$ cat src/rtl/exec_stage.sv
// RV64I execute stage: registers decode outputs, runs the ALU / address adder with two-level
// operand bypass, resolves conditional branches and squashes wrong-path instructions.
module exec_stage #(
  parameter int SQUASH_CYCLES = 2
) (
  input  logic        CLK,
  input  logic        reset,
  input  logic [4:0]  rd,
  input  logic [4:0]  rs1,
  input  logic [4:0]  rs2,
  input  logic [2:0]  funct3,
  input  logic [6:0]  funct7,
  input  logic [63:0] op1,
  input  logic [63:0] op2,
  input  logic        imm_flag,
  input  logic        write_back,
  input  logic        mem_acc,
  input  logic        load_flag,
  input  logic        branch_flag,
  input  logic [63:0] branch_offset,
  input  logic [63:0] PC_i,
  input  logic [4:0]  mem_rd,
  input  logic [63:0] mem_value,
  input  logic        mem_en,
  output logic [63:0] alu_result,
  output logic [4:0]  rd_o,
  output logic [2:0]  funct3_o,
  output logic        write_back_o,
  output logic        mem_acc_o,
  output logic        load_flag_o,
  output logic        branch_taken,
  output logic [63:0] branch_target,
  output logic        flush
);

  logic [63:0] aluResult_q, aluResult_d;
  logic [4:0]  rd_q, rd_d;
  logic [2:0]  funct3_q, funct3_d;
  logic        wb_q, wb_d;
  logic        memAcc_q, memAcc_d;
  logic        load_q, load_d;
  logic        taken_q, taken_d;
  logic [63:0] target_q, target_d;
  logic [1:0]  squashCnt_q, squashCnt_d;

  logic [63:0] opA, opB, sraResult, aluValue;
  logic [5:0]  shamt;
  logic        isSub, isSra, branchCond, bubble, ownResultValid;
  logic        unusedFunct7;

  // Only funct7[5] selects SUB/SRA; the remaining bits carry no meaning here.
  assign unusedFunct7 = ^{funct7[6], funct7[4:0]};

  assign ownResultValid = wb_q && !load_q;

  // Own previous result beats the memory-stage value; loads only arrive via the memory stage.
  always_comb begin
    opA = op1;
    if (rs1 != 5'd0 && ownResultValid && rd_q == rs1) begin
      opA = aluResult_q;
    end else if (rs1 != 5'd0 && mem_en && mem_rd == rs1) begin
      opA = mem_value;
    end
    opB = op2;
    if (!imm_flag && rs2 != 5'd0 && ownResultValid && rd_q == rs2) begin
      opB = aluResult_q;
    end else if (!imm_flag && rs2 != 5'd0 && mem_en && mem_rd == rs2) begin
      opB = mem_value;
    end
  end

  assign shamt     = opB[5:0];
  assign isSub     = !imm_flag && funct7[5];
  assign isSra     = imm_flag ? opB[10] : funct7[5];
  assign sraResult = $signed(opA) >>> shamt;

  always_comb begin
    aluValue = opA + opB;
    if (!mem_acc) begin
      case (funct3)
        3'b000:  aluValue = isSub ? (opA - opB) : (opA + opB);
        3'b001:  aluValue = opA << shamt;
        3'b010:  aluValue = {63'd0, $signed(opA) < $signed(opB)};
        3'b011:  aluValue = {63'd0, opA < opB};
        3'b100:  aluValue = opA ^ opB;
        3'b101:  aluValue = isSra ? sraResult : (opA >> shamt);
        3'b110:  aluValue = opA | opB;
        default: aluValue = opA & opB;
      endcase
    end
  end

  always_comb begin
    case (funct3)
      3'b000:  branchCond = (opA == opB);
      3'b001:  branchCond = (opA != opB);
      3'b100:  branchCond = ($signed(opA) < $signed(opB));
      3'b101:  branchCond = !($signed(opA) < $signed(opB));
      3'b110:  branchCond = (opA < opB);
      3'b111:  branchCond = !(opA < opB);
      default: branchCond = 1'b0;
    endcase
  end

  assign bubble = (squashCnt_q != 2'd0);

  // While the squash counter runs, the sampled instruction is turned into a bubble and
  // cannot redirect again, so a wrong-path branch never reloads the counter.
  always_comb begin
    aluResult_d = aluValue;
    funct3_d    = funct3;
    target_d    = PC_i + branch_offset;
    rd_d        = rd;
    wb_d        = write_back && !branch_flag;
    memAcc_d    = mem_acc && !branch_flag;
    load_d      = load_flag;
    taken_d     = branch_flag && branchCond;
    squashCnt_d = 2'd0;
    if (bubble) begin
      rd_d        = 5'd0;
      wb_d        = 1'b0;
      memAcc_d    = 1'b0;
      load_d      = 1'b0;
      taken_d     = 1'b0;
      squashCnt_d = squashCnt_q - 2'd1;
    end else if (taken_d) begin
      squashCnt_d = 2'(SQUASH_CYCLES);
    end
  end

  always_ff @(posedge CLK or negedge reset) begin
    if (!reset) begin
      aluResult_q <= 64'd0;
      rd_q        <= 5'd0;
      funct3_q    <= 3'd0;
      wb_q        <= 1'b0;
      memAcc_q    <= 1'b0;
      load_q      <= 1'b0;
      taken_q     <= 1'b0;
      target_q    <= 64'd0;
      squashCnt_q <= 2'd0;
    end else begin
      aluResult_q <= aluResult_d;
      rd_q        <= rd_d;
      funct3_q    <= funct3_d;
      wb_q        <= wb_d;
      memAcc_q    <= memAcc_d;
      load_q      <= load_d;
      taken_q     <= taken_d;
      target_q    <= target_d;
      squashCnt_q <= squashCnt_d;
    end
  end

  assign alu_result    = aluResult_q;
  assign rd_o          = rd_q;
  assign funct3_o      = funct3_q;
  assign write_back_o  = wb_q;
  assign mem_acc_o     = memAcc_q;
  assign load_flag_o   = load_q;
  assign branch_taken  = taken_q;
  assign branch_target = target_q;
  assign flush         = bubble;

endmodule

$ cat config.mk
export PLATFORM = ihp-sg13g2
export DESIGN_NAME = exec_stage
export DESIGN_NICKNAME = d
export VERILOG_FILES = /design/src/rtl/exec_stage.sv
export SDC_FILE = /design/constraint.sdc
export NUM_CORES = 2
export LEC_CHECK = 0
export ABC_AREA = 1
export BUFFER_PORTS_ARGS = -buffer_cell sg13g2_buf_2
export CAP_MARGIN = 20
export CORE_MARGIN = 20
export CORE_UTILIZATION = 66
export DETAILED_ROUTE_END_ITERATION = 10
export GPL_TIMING_DRIVEN = 0
export PLACE_DENSITY = 0.95
export SLEW_MARGIN = 20
export SYNTH_ARGS = -nofsm -noshare
export SYNTH_HDL_FRONTEND = slang
export SYNTH_SLANG_ARGS = --single-unit
export TNS_END_PERCENT = 30
$ cat constraint.sdc
create_clock -name CLK -period 11.4 [get_ports CLK]
set_clock_uncertainty 0.2 [all_clocks]
set_input_delay 3.42 -clock CLK [delete_from_list [all_inputs] [get_ports CLK]]
set_output_delay 3.42 -clock CLK [all_outputs]
set_load 0.02 [all_outputs]
==> impl_metrics.tcl <==
set metrics [dict create \
    h-tree-depth 5 \
    synth_seq_area_share 0.1394 \
    tap_cells 0 \
    syn_avg_cell_area_um2 10.13 \
    cts.path.max_buffers 3 \
    syn_area_um2 49930 \
    cp.arrival_ps 9750 \
    n_antenna_cell 0 \
    grt_pass1_wl_mm 286.1 \
    end_kind "register" \
    finalHoldViolations 0 \
    leakagePower_nw 1453 \
    grt_pass1_vias 37883 \
    clk_pin_slew_worst_paths_ps 30 \
    min_period_over_period 0.8491 \
    maxCapViolations 0 \
    whs_ps 68.31 \
    rr_worst_depth 46 \
    postCtsHoldBufs 0 \
    route.detailed.drc 287 \
    vias_per_cell 7.324 \
    worst_pin_slew_ps 695.3 \
    critical_path.slowest_cell "nor3_1" \
    dp_hpwl_mm 172.6 \
    post_cts_resized 0 \
    vias 42069 \
    slew_violations 0 \
    critPathBufInv 25 \
    ys_types 40 \
    synthTopCellsByArea "nand2_1, dfrbpq_1, a21oi_1, o21ai_1, nor2_1" \
    root_buffer "buf_8" \
    drive_gt1_frac 0.1779 \
    grt_max_degree 17 \
    port_buffers 488 \
    drv_fanout 1 \
    path_common_cell "buf_1" \
    ys_warn_count 1 \
    min_period_ps 9680 \
    postLayoutCellArea_um2 57860 \
    fmax_mhz 103.3 \
    grt_setup_unrepaired "no" \
    synth_most_common_cell "nand2_1" \
    place_area_um2 56280 \
    core_um2 74720 \
    initialDrtViolationCount 6341 \
    postCtsSetupBuffers 0 \
    wl_mm 205.1 \
    yosysTopAreaCellShare 0.1448 \
    antenna_found_initial 0 \
    clock-sinks 142 \
    wl_per_cell_um 35.71 \
    drtPass1Iterations 11 \
    yosys.area.top_type "nand2_1" \
    max_slew_margin 0.7227 \
    synth_commonest_cells "nand2_1, a21oi_1, nor2_1, inv_1, o21ai_1" \
    die_w_um 315.0 \
    cpPeakStageDelay_ps 470 \
    syn_nets 5285 \
    path_depth 46 \
    grt-ovfl-total 0 \
    hold_depth 2 \
    violations "DRC, fanout limit" \
    synth_top_flop_cell "dfrbpq_1" \
    start_util 0.6681 \
    power_density_nw_per_um2 44.39 \
    fin_total_pwr_w 0.002568 \
    start_kind "primary input" \
    fin_setup_tns_ps 0 \
    drtAntennaViolNets 0 \
    final_nets 6090 \
    crit_family "buffers and inverters" \
    clock_latency_ps 460 \
    die_y_um 315.0 \
    num_rows 72 \
    multi_input_area_um2 35410 \
    syn2layout_area_growth_pct 15.90 \
    setup_viol 0 \
    synth-seq-cells 142 \
    die-area_um2 99250 \
    routabilityCongestion 0.8813 \
    io_pins 499 \
    crit_required_ps 11470 \
    grt_util_all_layers 0.2586 \
    seq_area_um2 6956 \
    worst-setup-path-type "in2reg" \
    n_fill_cell 3573 \
    status "finished, violations left" \
    cts_tree "done" \
    critPathMaxFanout 8 \
    synthCells 4927 \
    cts_made_buffers 49 \
    ir_worst_vdd_uv 2772 \
    hp-class "reg2reg" \
]
[sequential cells by signal (all words and copies together) (netlist names)]
name           count
load_flag_o        1
branch_taken       1
squashCnt_q        2
alu_result        64
rd_o               5
funct3_o           3
branch_target     64
mem_acc_o          1
write_back_o       1
[report_power, final]
group | internal [W] | total [W] | switching, W
clock | 0.000424 | 0.000628 | 0.000203
combinational | 0.000385 | 0.00114 | 0.000759
sequential | 0.000773 | 0.000796 | 0.0000226
[kinds of logic (layout without fill, tap and decap cells)]
logic type	Yosys count	after routing	synth area share
and+or+nand+nor	2442	2442	0.4054
AOI/OAI and AO/OA	1275	1275	0.2502
buffers and inverters	889	1706	0.1514
xor gates and xnor gates	157	157	0.04565
DFF	142	142	0.1394
muxes	22	22	0.007996
[stage by stage]
step	util	std cells	setup slack, ps
2_1_floorplan	-	4927	4474
3_3_place_gp	0.7274	5415	3687
3_5_place_dp	0.7531	5680	1550
4_1_cts	0.7743	5743	1928
5_1_grt	0.7744	5744	1459
6_report	0.7744	5744	1720
[cells in the final DEF, fill, tap and decap left out, types with 45 or more instances in the layout]
cell type,netlist,final
nand2b_1,129,129
nor3_1,47,47
a221oi_1,74,74
buf_1,232,498
buf_8,45,78
a22oi_1,185,185
o21ai_1,462,462
nor2b_1,45,45
nand3_1,271,271
nand2_1,996,996
nor2_1,503,503
nand2_2,233,233
inv_1,484,498
buf_2,29,517
a21oi_1,505,505
and2_1,49,49
dfrbpq_1,142,142
xnor2_1,144,144
[worst paths after layout]
check	from	to	slack, ps
max in group asynchronous	reset	alu_result[31]	6710
max	rs1[4]	alu_result[11]	1720
max reg2reg	rd_o[0]	alu_result[11]	4560
min reg2reg	squashCnt_q[1]	squashCnt_q[0]	70
min in group asynchronous	reset	alu_result[23]	3360
min	squashCnt_q[1]	squashCnt_q[0]	70
[routing by layer]
metal / vias to the layer above / global-route usage / wire (µm)
Metal5: - / 0.05268 / 19260
Metal4: 1793 / 0.1367 / 43400
Metal1: 17871 / - / -
Metal2: 17793 / 0.4940 / 67200
Metal3: 4612 / 0.3718 / 75250
[tightest hold or removal path: stages, from the launching register on]
cell and delay [ps]:
dfrbpq_1 170, inv_1 50, nor2_1 40
[area by class of cell]
type / instances / share of cell area
multi-input cells: 3896 / 0.6120
flip-flops and latches: 142 / 0.1202
plain buffers: 350 / 0.07635
repair buffers: 754 / 0.1099
inverters: 539 / 0.05422
clock inverters: 14 / 0.001317
clock buffers: 49 / 0.02599
(Power assumes the default switching activity.)
